`config.mk`:
```
export PLATFORM = asap7
export DESIGN_NAME = ttt_move_sequencer
export DESIGN_NICKNAME = d
export VERILOG_FILES = /design/src/rtl/ttt_pkg.sv /design/src/rtl/ttt_move_pick.sv /design/src/rtl/ttt_move_sequencer.sv
export SDC_FILE = /design/constraint.sdc
export NUM_CORES = 1
export LEC_CHECK = 0
export BUFFER_PORTS_ARGS = -buffer_cell BUFx2_ASAP7_75t_R
export CAP_MARGIN = 20
export CORE_UTILIZATION = 56
export CORNER = TC
export CTS_BUF_LIST = BUFx4_ASAP7_75t_R BUFx8_ASAP7_75t_R
export DETAILED_ROUTE_END_ITERATION = 7
export PLACE_DENSITY_LB_ADDON = 0.1
export SLEW_MARGIN = 20
export SYNTH_ARGS = -nofsm -noshare
export SYNTH_HDL_FRONTEND = slang
export SYNTH_HIERARCHICAL = 1
export SYNTH_MINIMUM_KEEP_SIZE = 0
export SYNTH_SLANG_ARGS = --single-unit
```
`constraint.sdc`:
```
# times in ps, capacitances in fF
create_clock -name clock -period 470 [get_ports clock]
set_clock_uncertainty 10 [all_clocks]
set_input_delay 23.5 -clock clock [delete_from_list [all_inputs] [get_ports clock]]
set_output_delay 23.5 -clock clock [all_outputs]
set_load 1 [all_outputs]
```
`src/rtl/ttt_pkg.sv`:
```
// Package: ttt_pkg
// Shared encodings and board helpers for the tic-tac-toe move sequencer.
//   cell_e      : 2-bit cell code as carried on the core board bus
//   winner_e    : 2-bit game result code returned by the core
//   win_line()  : the three cell indices of each of the 8 winning lines
//   cell_at()   : extract one cell from the 18-bit board (out-of-range reads as occupied)
//   line_win()  : true when any line holds three of the given mark
package ttt_pkg;

    typedef enum logic [1:0] {
        CellEmpty  = 2'b00,
        CellPlayer = 2'b01,
        CellComp   = 2'b10,
        CellBad    = 2'b11
    } cell_e;

    typedef enum logic [1:0] {
        WinNone   = 2'b00,
        WinPlayer = 2'b01,
        WinComp   = 2'b10,
        WinDraw   = 2'b11
    } winner_e;

    localparam int         NumCells   = 9;
    localparam int         NumLines   = 8;
    localparam logic [3:0] NoCell     = 4'hF;
    // Bit i set for cell i.
    localparam logic [8:0] CornerMask = 9'h145;  // cells 0,2,6,8
    localparam logic [8:0] EdgeMask   = 9'h0AA;  // cells 1,3,5,7

    // Returns {a, b, c} cell indices of line l, 4 bits each.
    function automatic logic [11:0] win_line(input int l);
        logic [11:0] t;
        case (l)
            0:       t = {4'd0, 4'd1, 4'd2};
            1:       t = {4'd3, 4'd4, 4'd5};
            2:       t = {4'd6, 4'd7, 4'd8};
            3:       t = {4'd0, 4'd3, 4'd6};
            4:       t = {4'd1, 4'd4, 4'd7};
            5:       t = {4'd2, 4'd5, 4'd8};
            6:       t = {4'd0, 4'd4, 4'd8};
            default: t = {4'd2, 4'd4, 4'd6};
        endcase
        return t;
    endfunction

    function automatic logic [1:0] cell_at(input logic [17:0] b, input logic [3:0] idx);
        logic [1:0] c;
        c = CellBad;
        for (int k = 0; k < NumCells; k++) begin
            if (idx == 4'(k)) c = b[2*k +: 2];
        end
        return c;
    endfunction

    function automatic logic line_win(input logic [17:0] b, input cell_e mark);
        logic        hit;
        logic [11:0] t;
        hit = 1'b0;
        for (int l = 0; l < NumLines; l++) begin
            t = win_line(l);
            if (cell_at(b, t[11:8]) == mark && cell_at(b, t[7:4]) == mark &&
                cell_at(b, t[3:0]) == mark) begin
                hit = 1'b1;
            end
        end
        return hit;
    endfunction

endpackage

```
`src/rtl/ttt_move_pick.sv`:
```
// Module: ttt_move_pick
// Combinational computer-move chooser.
//   i_board    [17:0] board to evaluate (player move already overlaid)
//   i_strategy        0: lowest free cell; 1: win > block > centre > corner > edge
//   o_cell     [3:0]  chosen cell 0..8, or 4'hF when no cell is free
module ttt_move_pick
    import ttt_pkg::*;
(
    input  logic [17:0] i_board,
    input  logic        i_strategy,
    output logic [3:0]  o_cell
);

    logic [8:0] w_free;
    logic [8:0] w_win;
    logic [8:0] w_block;

    // Cells that would complete a line of three of mark m.
    function automatic logic [8:0] finish_mask(input logic [17:0] b, input cell_e m);
        logic [8:0]  mask;
        logic [11:0] t;
        logic [1:0]  ca, cb, cc;
        mask = '0;
        for (int l = 0; l < NumLines; l++) begin
            t  = win_line(l);
            ca = cell_at(b, t[11:8]);
            cb = cell_at(b, t[7:4]);
            cc = cell_at(b, t[3:0]);
            if (ca == m && cb == m && cc == CellEmpty) mask[t[3:0]]  = 1'b1;
            if (ca == m && cc == m && cb == CellEmpty) mask[t[7:4]]  = 1'b1;
            if (cb == m && cc == m && ca == CellEmpty) mask[t[11:8]] = 1'b1;
        end
        return mask;
    endfunction

    function automatic logic [3:0] lowest_set(input logic [8:0] m);
        logic [3:0] r;
        r = NoCell;
        for (int i = NumCells - 1; i >= 0; i--) begin
            if (m[i]) r = 4'(i);
        end
        return r;
    endfunction

    always_comb begin
        w_free = '0;
        for (int k = 0; k < NumCells; k++) begin
            w_free[k] = (i_board[2*k +: 2] == CellEmpty);
        end
        w_win   = finish_mask(i_board, CellComp);
        w_block = finish_mask(i_board, CellPlayer);
    end

    always_comb begin
        o_cell = NoCell;
        if (!i_strategy) begin
            o_cell = lowest_set(w_free);
        end else if (|w_win) begin
            o_cell = lowest_set(w_win);
        end else if (|w_block) begin
            o_cell = lowest_set(w_block);
        end else if (w_free[4]) begin
            o_cell = 4'd4;
        end else if (|(w_free & CornerMask)) begin
            o_cell = lowest_set(w_free & CornerMask);
        end else begin
            // Yields NoCell when the board is full.
            o_cell = lowest_set(w_free & EdgeMask);
        end
    end

endmodule

```
`src/rtl/ttt_move_sequencer.sv`:
```
// Module: ttt_move_sequencer
// Drives the tic-tac-toe core move interface: validates one player request, picks the
// computer reply, strobes play then comp, waits for the core to settle, and stops in
// DONE once the core reports a result.
//   clock, reset_n      clock and asynchronous active-low reset
//   btn_valid, btn_pos  one-cycle player move request, cell 0..8
//   board, winner       board state and result from the core
//   play, comp          one-cycle move strobes to the core
//   player, computer    cells presented to the core with the strobes
//   busy                high in every state except idle
//   illegal             one-cycle pulse when a request is rejected
//   game_over           high once the game has ended
module ttt_move_sequencer
    import ttt_pkg::*;
#(
    parameter int unsigned SETTLE_CYC = 2,
    parameter int unsigned STRATEGY   = 1
) (
    input  logic        clock,
    input  logic        reset_n,
    input  logic        btn_valid,
    input  logic [3:0]  btn_pos,
    input  logic [17:0] board,
    input  logic [1:0]  winner,
    output logic        play,
    output logic        comp,
    output logic [3:0]  player,
    output logic [3:0]  computer,
    output logic        busy,
    output logic        illegal,
    output logic        game_over
);

    typedef enum logic [2:0] {
        StIdle,
        StPick,
        StPlay,
        StComp,
        StSettle,
        StDone
    } state_e;

    localparam logic [3:0] SettleLast = 4'(SETTLE_CYC - 1);

    state_e      r_state,    w_state_next;
    logic [3:0]  r_player,   w_player_next;
    logic [3:0]  r_computer, w_computer_next;
    logic [17:0] r_board,    w_board_next;
    logic        r_skip,     w_skip_next;
    logic        r_illegal,  w_illegal_next;
    logic [3:0]  r_settle,   w_settle_next;

    logic        w_legal;
    logic [17:0] w_overlay;
    logic [3:0]  w_pick;

    // cell_at reports out-of-range positions as occupied, covering btn_pos > 8.
    assign w_legal = (btn_pos <= 4'd8) && (cell_at(board, btn_pos) == CellEmpty) &&
                     (winner == WinNone);

    // Board as it will look once the accepted player move lands.
    always_comb begin
        w_overlay = r_board;
        for (int k = 0; k < NumCells; k++) begin
            if (r_player == 4'(k)) w_overlay[2*k +: 2] = CellPlayer;
        end
    end

    ttt_move_pick u_pick (
        .i_board    (w_overlay),
        .i_strategy (STRATEGY != 0),
        .o_cell     (w_pick)
    );

    always_ff @(posedge clock or negedge reset_n) begin
        if (!reset_n) begin
            r_state    <= StIdle;
            r_player   <= 4'd0;
            r_computer <= 4'd0;
            r_board    <= '0;
            r_skip     <= 1'b0;
            r_illegal  <= 1'b0;
            r_settle   <= 4'd0;
        end else begin
            r_state    <= w_state_next;
            r_player   <= w_player_next;
            r_computer <= w_computer_next;
            r_board    <= w_board_next;
            r_skip     <= w_skip_next;
            r_illegal  <= w_illegal_next;
            r_settle   <= w_settle_next;
        end
    end

    always_comb begin
        w_state_next    = r_state;
        w_player_next   = r_player;
        w_computer_next = r_computer;
        w_board_next    = r_board;
        w_skip_next     = r_skip;
        w_illegal_next  = 1'b0;
        w_settle_next   = r_settle;

        unique case (r_state)
            StIdle: begin
                if (btn_valid) begin
                    if (w_legal) begin
                        w_player_next = btn_pos;
                        w_board_next  = board;
                        w_state_next  = StPick;
                    end else begin
                        w_illegal_next = 1'b1;
                    end
                end
            end
            StPick: begin
                w_computer_next = w_pick;
                // No reply when the player just won or filled the last cell.
                w_skip_next     = line_win(w_overlay, CellPlayer) || (w_pick == NoCell);
                w_state_next    = StPlay;
            end
            StPlay: begin
                w_state_next = StComp;
            end
            StComp: begin
                w_settle_next = 4'd0;
                w_state_next  = StSettle;
            end
            StSettle: begin
                if (r_settle == SettleLast) begin
                    w_state_next = (winner != WinNone) ? StDone : StIdle;
                end else begin
                    w_settle_next = r_settle + 4'd1;
                end
            end
            StDone: begin
                if (btn_valid) w_illegal_next = 1'b1;
            end
            default: begin
                w_state_next = StIdle;
            end
        endcase
    end

    always_comb begin
        play      = (r_state == StPlay);
        comp      = (r_state == StComp) && !r_skip;
        busy      = (r_state != StIdle);
        game_over = (r_state == StDone);
        illegal   = r_illegal;
        player    = r_player;
        computer  = r_computer;
    end

endmodule

```
==> flow_metrics.env, run 1 <==
export IMPL_status="complete, but fails checks"
export IMPL_failed_checks="negative setup slack"
export IMPL_fill_cells=530
export IMPL_clkTransAtPathRegs_ps=23
export IMPL_slew_headroom_pct=55.51
export IMPL_synth_area_um2=54.21
export IMPL_grt_remaining_overflow=0
export IMPL_buffer_type_at_the_clock_tree_root="BUFx4_ASAP7_75t_R"
export IMPL_drt_drc_violations_left=0
export IMPL_route_layer_m2_wl_um=454
export IMPL_synth_seq_cells=35
export IMPL_worstSkewPairLatency_ps=56
export IMPL_synth_sequential_area_ratio_pct=24.48
export IMPL_crit_arrival_ps=546
export IMPL_syn_to_final_growth_pct=30.45
export IMPL_detail_route_wirelength_mm=1.340
export IMPL_fin_total_pwr_uw=1106
export IMPL_tightest_slew_ps=142.4
export IMPL_setup_viol_count_final=1
export IMPL_leakage_uw=0.05762
export IMPL_m4_length_um=113
export IMPL_achievable_frequency_ghz=1.981
export IMPL_yosysWarnings=33
export IMPL_hold_worst_slack_ps=0.3115
export IMPL_grt_max_degree=26
export IMPL_powerDensity_mw_per_mm2=15630
export IMPL_route_detailed_wl_per_inst_um=1.909
export IMPL_critPathCaptureType="flip-flop"
export IMPL_port_buffer_count=39
export IMPL_fin_ws_ps=-34.68
export IMPL_floorplan_die_area_um2=140.1
export IMPL_path_max_fanout=6
export IMPL_report_final_slew_viol_count=0
export IMPL_floorplan_rows=36
export IMPL_avgSynthCellArea_um2=0.1238
export IMPL_cts_tree="done"
export IMPL_crit_required_ps=512
export IMPL_floorplan_die_height_um=11.84
export IMPL_antennaDiodeCount=0
export IMPL_rd_place_congestion=0.6231
export IMPL_worst_setup_path_start_kind="flip-flop"
export IMPL_cts_buffers_inserted=5
export IMPL_grt_pass1_wl_mm=2.220
export IMPL_cts_sinks=35
export IMPL_hold_path_class="in -> async"
export IMPL_unrepaired_setup_endpoints_after_global_routing="yes"
export IMPL_fin_nets=656
export IMPL_ant_nets=0
export IMPL_min_period_over_period_pct=107.4
export IMPL_initial_utilization_pct=57.06
export IMPL_gr_usage_all_layers_pct=12.12
export IMPL_fp_dieW_um=11.84
export IMPL_worst_setup_path_type="reg -> reg"
export IMPL_drt_initial_drc_count=74
export IMPL_syn_instance_count=438
export IMPL_final_layout_size_suffix_gt1_share_pct=49.37
export IMPL_routed_via_density=7.098
export IMPL_pin_count=40
export IMPL_max_vdd_ir_drop_v=0.005367
export IMPL_report_final_hold_viol_count=0
export IMPL_wl_m3_um=741
export IMPL_cts_htree_levels=2
export IMPL_vias=4983
export IMPL_core_um2=95.00
export IMPL_dpl_hpwl_mm=1.040
export IMPL_first_pass_iters=6
export IMPL_synth_cell_types=44
export IMPL_first_global_vias=4728
export IMPL_post_route_util_pct=74.43
export IMPL_cap_viol_max_count=0
export IMPL_min_period_ps=504.7
export IMPL_clock_path_buffers=2
export IMPL_total_negative_setup_slack_ps=-34.68
[worst max-delay path, stage by stage, from the launching register on]
cell and delay (ps):
DFFASRHQNx1_ASAP7_75t_R 79, BUFx3_ASAP7_75t_R 30, AND4x1_ASAP7_75t_R 23, OR2x2_ASAP7_75t_R 33, BUFx3_ASAP7_75t_R 26, OR4x2_ASAP7_75t_R 51, AO31x2_ASAP7_75t_R 24, AND3x1_ASAP7_75t_R 17
AO32x1_ASAP7_75t_R 34, OA22x2_ASAP7_75t_R 27, AO221x2_ASAP7_75t_R 35, AND4x1_ASAP7_75t_R 20, OR4x1_ASAP7_75t_R 33, AO221x1_ASAP7_75t_R 31, OA21x2_ASAP7_75t_R 24
[cell type report]
class,instances,area [um2],share of cell area (%)
inverter,53,2.566,3.629
tie,42,1.837,2.598
clock inverter,2,0.1458,0.2062
timing repair buffer,168,13.72,19.40
tap,72,2.100,2.969
multi-input combinational,324,36.46,51.57
sequential,35,13.27,18.76
clock buffer,6,0.6124,0.8660
[where the power goes]
group          switching (uW)  internal, uW
clock network            31.6          24.5
registers                44.3           148
logic                     412           445
total                     488           617
[state kept, by name (all words and copies together), names as in the netlist]
signal,cells
r_skip,1
r_settle,4
computer,4
illegal,1
player,4
r_state,3
r_board,18
[per-stage QoR]
step | worst slack (ps) | area (um2) | std cells
after detailed placement | -40.10 | 65.71 | 644
final | -34.68 | 70.71 | 702
after global placement | -36.01 | 65.71 | 644
after global routing | -42.90 | 70.71 | 702
after floorplan | -28.72 | 56.38 | 479
after CTS | -29.00 | 70.48 | 700
[cell usage after synthesis, drive strengths merged]
cell	number	share of area (%)
AOI211	20	6.5
TIEHI	1	0.081
DFFASRHQN	35	24
OAI21	8	1.7
OA221	1	0.43
AO21	50	8.3
BUF	25	4.9
OA21	16	3.0
XOR2	1	0.30
AO31	8	3.4
OA22	1	0.27
INV	53	4.6
AND4	28	5.5
OA211	8	1.7
AO211	4	1.7
AND2	18	2.9
NOR2	19	3.2
OR3	8	1.3
AOI21	13	2.8
AND5	1	0.22
NAND3	2	0.59
NAND2	16	2.6
OR4	42	8.2
OR2	22	3.7
AND3	20	3.3
OA33	1	0.27
AO32	10	2.2
AO221	5	1.4
AOI22	2	0.54
[cells by family (layout without fill, tap and decap cells)]
kind of cell,after synthesis,count (layout),share of synthesized area (%)
AOI/OAI and AO/OA,147,147,34.24
xor gates and xnor gates,1,1,0.2959
buffers and inverters,78,229,9.521
DFF,35,35,24.48
other,1,42,0.08069
and+or+nand+nor,176,176,31.39
[placed cells by master, fill, tap and decap left out, types with 13 or more instances in the layout]
master	instances
BUFx2_ASAP7_75t_R	83
BUFx3_ASAP7_75t_R	81
TIEHIx1_ASAP7_75t_R	42
INVx1_ASAP7_75t_R	40
AO21x1_ASAP7_75t_R	40
DFFASRHQNx1_ASAP7_75t_R	35
OR4x1_ASAP7_75t_R	30
AOI211x1_ASAP7_75t_R	20
AND2x2_ASAP7_75t_R	18
AND4x1_ASAP7_75t_R	18
AND3x1_ASAP7_75t_R	17
OR2x2_ASAP7_75t_R	17
NAND2x1_ASAP7_75t_R	16
OA21x2_ASAP7_75t_R	16
NOR2x1_ASAP7_75t_R	14
AOI21x1_ASAP7_75t_R	13
[repair_timing]
action,CTS,global route
pin swaps,3,1
setup buffers,4,2
hold buffers,44,0
setup endpoints to repair,1,1
gates resized for setup,10,1
endpoints found under the hold margin,57,0
[final timing paths]
check | slack, ps | to | start | depth (start not counted)
worst min register to register | 60 | computer[0]$_DFFE_PN0P_ | computer[0]$_DFFE_PN0P_ | 2
min in group clock | 1 | player[0]$_DFFE_PN0P_ | btn_pos[0] | 3
worst max register to register | -35 | r_skip$_DFFE_PN0P_ | player[3]$_DFFE_PN0P_ | 14
worst max-delay path | -35 | r_skip$_DFFE_PN0P_ | player[3]$_DFFE_PN0P_ | 14
max in group asynchronous | 371 | r_board[17]$_DFFE_PN0P_ | reset_n | 4
worst min-delay path | 0.3 | r_state[0]$_DFFE_PN0P_ | reset_n | 3
[routing by layer]
layer	GRT usage, %	part of all wire [%]	up-vias
M1	-	-	1972
M2	25.80	34	2691
M3	27.88	55	289
M4	2.326	8.4	31
M5	2.259	2.3	0
M6	0	0	0
M7	0	0	-
Power figures use the tool's default switching activity.
==> run 2: changes to the inputs <==
- SKIP_CTS_REPAIR_TIMING: default -> 1
==> run 2 against run 1 <==
Routed wire length down 0.37%. Power up 1.4%. Register-to-register slack about the same. Largest power group unchanged. Worst setup slack worse by 0.53 ps. The flow still finishes with violations (negative setup slack). Clock power about the same. Critical endpoint unchanged. Design area up 0.80%.
==> flow_metrics.env, run 2 (synthesized netlist as in run 1, its figures left out) <==
export IMPL_dpl_hpwl_mm=1.040
export IMPL_ant_nets=0
export IMPL_grt_pass1_wl_mm=2.094
export IMPL_path_max_fanout=6
export IMPL_setup_worst_path_start="player[0]$_DFFE_PN0P_"
export IMPL_max_stage_delay_ps=78
export IMPL_mostFrequentLayoutCell="BUFx2_ASAP7_75t_R"
export IMPL_crit_required_ps=512
export IMPL_powerDensity_mw_per_mm2=15720
export IMPL_clkTransAtPathRegs_ps=24
export IMPL_detail_route_wirelength_mm=1.335
export IMPL_placedInstanceArea_um2=65.71
export IMPL_syn_to_final_growth_pct=31.50
export IMPL_cts_buffers_inserted=5
export IMPL_core_um2=95.00
export IMPL_initial_utilization_pct=57.06
export IMPL_hold_path_startpoint="btn_pos[0]"
export IMPL_vias=4982
export IMPL_crit_path_cell_trace="INVx2 > AND4x2 > NOR2x2 > BUFx3 > OR4x1 > AO31x2 > OA21x2 > OA211x2 > OA22x2 > AO221x2 > AND4x1 > OR4x1 > AO221x1 > OA21x2"
export IMPL_cts_sinks=35
export IMPL_min_period_over_period_pct=107.5
export IMPL_max_vdd_ir_drop_v=0.005548
export IMPL_fp_dieW_um=11.84
export IMPL_first_pass_iters=4
export IMPL_rd_place_congestion=0.6231
export IMPL_final_layout_size_suffix_gt1_share_pct=50.47
export IMPL_fin_total_pwr_uw=1121
export IMPL_first_global_vias=4488
export IMPL_min_period_ps=505.2
export IMPL_leakage_uw=0.05844
export IMPL_fin_ws_ps=-35.22
export IMPL_r2r_end="r_skip$_DFFE_PN0P_"
export IMPL_routed_via_density=7.077
export IMPL_fin_nets=658
export IMPL_floorplan_rows=36
export IMPL_crit_path_max_delay_cell_type="DFFASRHQNx1_ASAP7_75t_R"
export IMPL_setup_viol_count_final=1
export IMPL_finalNonFillerCells=704
export IMPL_final_cell_mix="BUFx2_ASAP7_75t_R, BUFx3_ASAP7_75t_R, TIEHIx1_ASAP7_75t_R"
export IMPL_unrepaired_setup_endpoints_after_global_routing="yes"
export IMPL_cap_viol_max_count=0
export IMPL_floorplan_die_height_um=11.84
export IMPL_pin_count=40
export IMPL_achievable_frequency_ghz=1.979
export IMPL_drt_initial_drc_count=82
export IMPL_hold_path_class="in -> reg"
export IMPL_max_reg_flops=18
export IMPL_buffer_type_at_the_clock_tree_root="BUFx4_ASAP7_75t_R"
export IMPL_report_final_hold_viol_count=0
export IMPL_failed_checks="negative setup slack"
export IMPL_gr_usage_all_layers_pct=11.42
export IMPL_total_negative_setup_slack_ps=-35.22
export IMPL_route_detailed_wl_per_inst_um=1.896
export IMPL_post_place_cells=644
export IMPL_worstRegToRegCells=14
export IMPL_cts_tree="done"
export IMPL_critPathCaptureType="flip-flop"
export IMPL_worst_setup_path_type="reg -> reg"
export IMPL_worst_setup_path_start_kind="flip-flop"
export IMPL_worstSetupEndpoint="r_skip$_DFFE_PN0P_"
export IMPL_worstSkewPairLatency_ps=56
export IMPL_reg2reg_setup_slack_ps=-35
export IMPL_crit_arrival_ps=547
export IMPL_timing_critical_path_buf_inv=2
export IMPL_regMostFlops="r_board"
export IMPL_cpLargestDelayFamily="compound AO/OA/AOI/OAI gates"
export IMPL_tightest_slew_ps=137.6
export IMPL_slew_headroom_pct=56.99
export IMPL_clock_path_buffers=2
export IMPL_report_final_slew_viol_count=0
export IMPL_grt_remaining_overflow=0
export IMPL_drt_drc_violations_left=0
export IMPL_cp_num_cells=14
export IMPL_antennaDiodeCount=0
export IMPL_port_buffer_count=39
export IMPL_grt_max_degree=36
export IMPL_fin_area_um2=71.28
export IMPL_cts_htree_levels=2
export IMPL_reg2reg_from="player[0]$_DFFE_PN0P_"
export IMPL_status="complete, but fails checks"
export IMPL_floorplan_die_area_um2=140.1
==> run 2: cell type report <==
type / count / area (um2)
clock inverter: 2 / 0.1458
multi-input combinational: 324 / 36.58
inverter: 53 / 2.639
fill: 525 / 23.72
tap: 72 / 2.100
sequential: 35 / 13.27
timing repair buffer: 170 / 14.10
tie: 42 / 1.837
clock buffer: 6 / 0.6124
==> run 2: worst min path at each step <==
stage	to	slack, ps	cells after the start
floorplan	computer[0]$_DFFE_PN0P_	-8	0
global placement	r_board[4]$_DFFE_PN0P_	39	2
detailed placement	r_board[1]$_DFFE_PN0P_	40	2
CTS	r_board[8]$_DFFE_PN0P_	-24	2
global route	player[3]$_DFFE_PN0P_	2	3
finish	player[0]$_DFFE_PN0P_	0.6	3
==> run 2: where the power goes <==
part / switching [uW] / internal (uW) / leakage (uW)
Clock: 31.6 / 24.5 / 0.000870
Combinational: 417 / 455 / 0.0514
Sequential: 44.9 / 148 / 0.00614
Total: 494 / 627 / 0.0584
==> run 2: through the flow <==
step / util [%] / setup WS (ps) / hold slack (ps)
6_report: 75.03 / -35.22 / 0.6102
5_1_grt: 75.03 / -42.38 / 2.139
3_5_place_dp: 69.17 / -40.10 / 39.56
2_1_floorplan: - / -28.72 / -7.663
4_1_cts: 69.97 / -42.92 / -23.58
3_3_place_gp: 69.17 / -36.01 / 39.35
==> run 2: worst register-to-register path: cells and delay by family, from the launching register on <==
family	cells	stage delay, ps
compound gates	7	192
simple gates	5	169
flops	1	78
buf+inv	2	51
==> run 2: routing by layer <==
layer | up-vias | routed length, um | GRT usage [%] | part of all wire (%)
M1 | 1976 | - | - | -
M2 | 2691 | 454 | 25.14 | 34
M3 | 280 | 737 | 25.52 | 55
M4 | 35 | 109 | 2.152 | 8.2
M5 | 0 | 33 | 2.259 | 2.5
M6 | 0 | 0 | 0 | 0
M7 | - | 0 | 0 | 0
==> run 3: changes to the inputs <==
- REMOVE_ABC_BUFFERS: default -> 1
==> run 3 against run 2 <==
The flow still finishes with violations (negative setup slack). Sequential cell count unchanged. Sequential power about the same. Die area unchanged. Non-clock buffer count decreased by 4. Clock-buffer cell count increased by 1. Via count increased by 1.1%. Utilization decreased by 0.98 points. Clock power increased by 1%. First-iteration DRC count increased by 46%. Combinational power decreased by 2%. Register-to-register slack got worse by 5 ps. Hold slack improved by 4.7 ps. Critical path type unchanged. Largest cell class unchanged.
==> flow_metrics.env, run 3 (synthesized netlist as in run 1, its figures left out) <==
export IMPL_status="complete, but fails checks"
export IMPL_failed_checks="negative setup slack"
export IMPL_hold_worst_slack_ps=5.343
export IMPL_dpl_hpwl_mm=1.064
export IMPL_route_detailed_wl_per_inst_um=1.924
export IMPL_min_period_over_period_pct=108.5
export IMPL_fin_area_um2=70.35
export IMPL_detail_route_wirelength_mm=1.347
export IMPL_cts_buffers_inserted=5
export IMPL_floorplan_rows=36
export IMPL_gr_usage_all_layers_pct=11.42
export IMPL_m4_length_um=116
export IMPL_regMostFlops="r_board"
export IMPL_drt_initial_drc_count=120
export IMPL_multi_input_comb_area_um2=35.91
export IMPL_crit_path_cell_trace="BUFx6f > AND2x2 > AND3x1 > OR2x2 > INVx1 > AND4x1 > OR4x1 > AOI21x1 > BUFx3 > NAND2x1 > AO21x1 > AO32x1 > AND4x1 > OR4x1 > AO221x1 > OA21x2"
export IMPL_core_um2=95.00
export IMPL_setup_viol_count_final=1
export IMPL_grt_pass1_wl_mm=2.089
export IMPL_fp_dieW_um=11.84
export IMPL_worst_setup_path_type="reg -> reg"
export IMPL_maxUsedRoutingLayer="M5"
export IMPL_final_layout_size_suffix_gt1_share_pct=47.61
export IMPL_path_max_fanout=9
export IMPL_timing_critical_path_buf_inv=3
export IMPL_cpLargestDelayFamily="simple AND/OR/NAND/NOR gates"
export IMPL_cts_sinks=35
export IMPL_post_route_util_pct=74.05
export IMPL_routed_via_density=7.197
export IMPL_clkTransAtPathRegs_ps=20
export IMPL_report_final_slew_viol_count=0
export IMPL_mostFrequentLayoutCell="BUFx2_ASAP7_75t_R"
export IMPL_max_vdd_ir_drop_v=0.006252
export IMPL_vias=5038
export IMPL_first_pass_iters=4
export IMPL_fin_nets=654
export IMPL_final_cell_mix="BUFx2_ASAP7_75t_R, BUFx3_ASAP7_75t_R, INVx1_ASAP7_75t_R"
export IMPL_ant_nets=0
export IMPL_buffer_type_at_the_clock_tree_root="BUFx4_ASAP7_75t_R"
export IMPL_worst_setup_path_start_kind="flip-flop"
export IMPL_cap_viol_max_count=0
export IMPL_tightest_slew_ps=150.3
export IMPL_floorplan_die_height_um=11.84
export IMPL_achievable_frequency_ghz=1.962
export IMPL_placedInstanceArea_um2=65.73
export IMPL_report_final_hold_viol_count=0
export IMPL_clock_path_buffers=2
export IMPL_min_period_ps=509.8
export IMPL_worstSkewPairLatency_ps=55
export IMPL_slew_headroom_pct=53.03
export IMPL_floorplan_die_area_um2=140.1
export IMPL_grt_remaining_overflow=0
export IMPL_regArea_um2=13.27
export IMPL_cts_tree="done"
export IMPL_fill_cells=500
export IMPL_rd_place_congestion=0.6340
export IMPL_total_negative_setup_slack_ps=-39.79
export IMPL_critPathCaptureType="flip-flop"
export IMPL_leakage_uw=0.05716
export IMPL_max_stage_delay_ps=60
export IMPL_hold_path_class="in -> reg"
export IMPL_crit_path_max_delay_cell_type="DFFASRHQNx1_ASAP7_75t_R"
export IMPL_first_global_vias=4531
export IMPL_crit_arrival_ps=551
export IMPL_syn_to_final_growth_pct=29.78
export IMPL_drt_drc_violations_left=0
export IMPL_route_layer_m2_wl_um=439
export IMPL_unrepaired_setup_endpoints_after_global_routing="yes"
export IMPL_max_reg_flops=18
export IMPL_pin_count=40
export IMPL_place_ws_ps=-34.23
export IMPL_wl_m3_um=738
export IMPL_powerDensity_mw_per_mm2=15690
export IMPL_fin_ws_ps=-39.79
export IMPL_initial_utilization_pct=57.06
export IMPL_cts_htree_levels=2
export IMPL_grt_max_degree=36
export IMPL_port_buffer_count=39
export IMPL_antennaDiodeCount=0
export IMPL_crit_required_ps=511
## run 3: per-layer routing
metal	vias up	global-route usage [%]
M7	-	0
M6	0	0
M5	0	3.283
M4	64	2.908
M3	335	25.41
M2	2671	23.63
M1	1968	-
## run 3: per-stage QoR
| step | instances | power [uW] |
|---|---|---|
| floorplan | 454 | 750.8 |
| finish | 700 | 1104 |
| detailed placement | 643 | 1014 |
| global route | 700 | 1142 |
| CTS | 651 | 1070 |
| global placement | 643 | 1008 |
## run 3: final cells by class
class | instances | share of cell area (%)
Tie cell | 42 | 2.611
Multi-Input combinational cell | 324 | 51.05
Tap cell | 72 | 2.984
Sequential cell | 35 | 18.86
Clock inverter | 1 | 0.08290
Clock buffer | 7 | 1.016
Inverter | 53 | 3.565
Timing Repair Buffer | 166 | 19.83
## run 3: where the power goes
part           switching (uW)  internal [uW]  leakage [uW]
Clock                    29.4           27.2      0.000887
Sequential               42.0            148       0.00614
Combinational             410            447        0.0501
Total                     482            622        0.0572
## run 3: path summary, 6_finish.rpt
check | cells past startpoint | slack, ps | to | from
min in group asynchronous | 3 | 6 | r_settle[3]$_DFFE_PN0P_ | reset_n
max | 16 | -40 | r_skip$_DFFE_PN0P_ | player[3]$_DFFE_PN0P_
min | 3 | 5 | player[0]$_DFFE_PN0P_ | btn_pos[0]
max reg2reg | 16 | -40 | r_skip$_DFFE_PN0P_ | player[3]$_DFFE_PN0P_
min reg2reg | 2 | 60 | computer[1]$_DFFE_PN0P_ | computer[1]$_DFFE_PN0P_
max in group asynchronous | 4 | 370 | r_settle[2]$_DFFE_PN0P_ | reset_n
## run 3: worst min-delay path: stages
cell	delay [ps]
BUFx2_ASAP7_75t_R	25
INVx1_ASAP7_75t_R	22
AOI21x1_ASAP7_75t_R	13
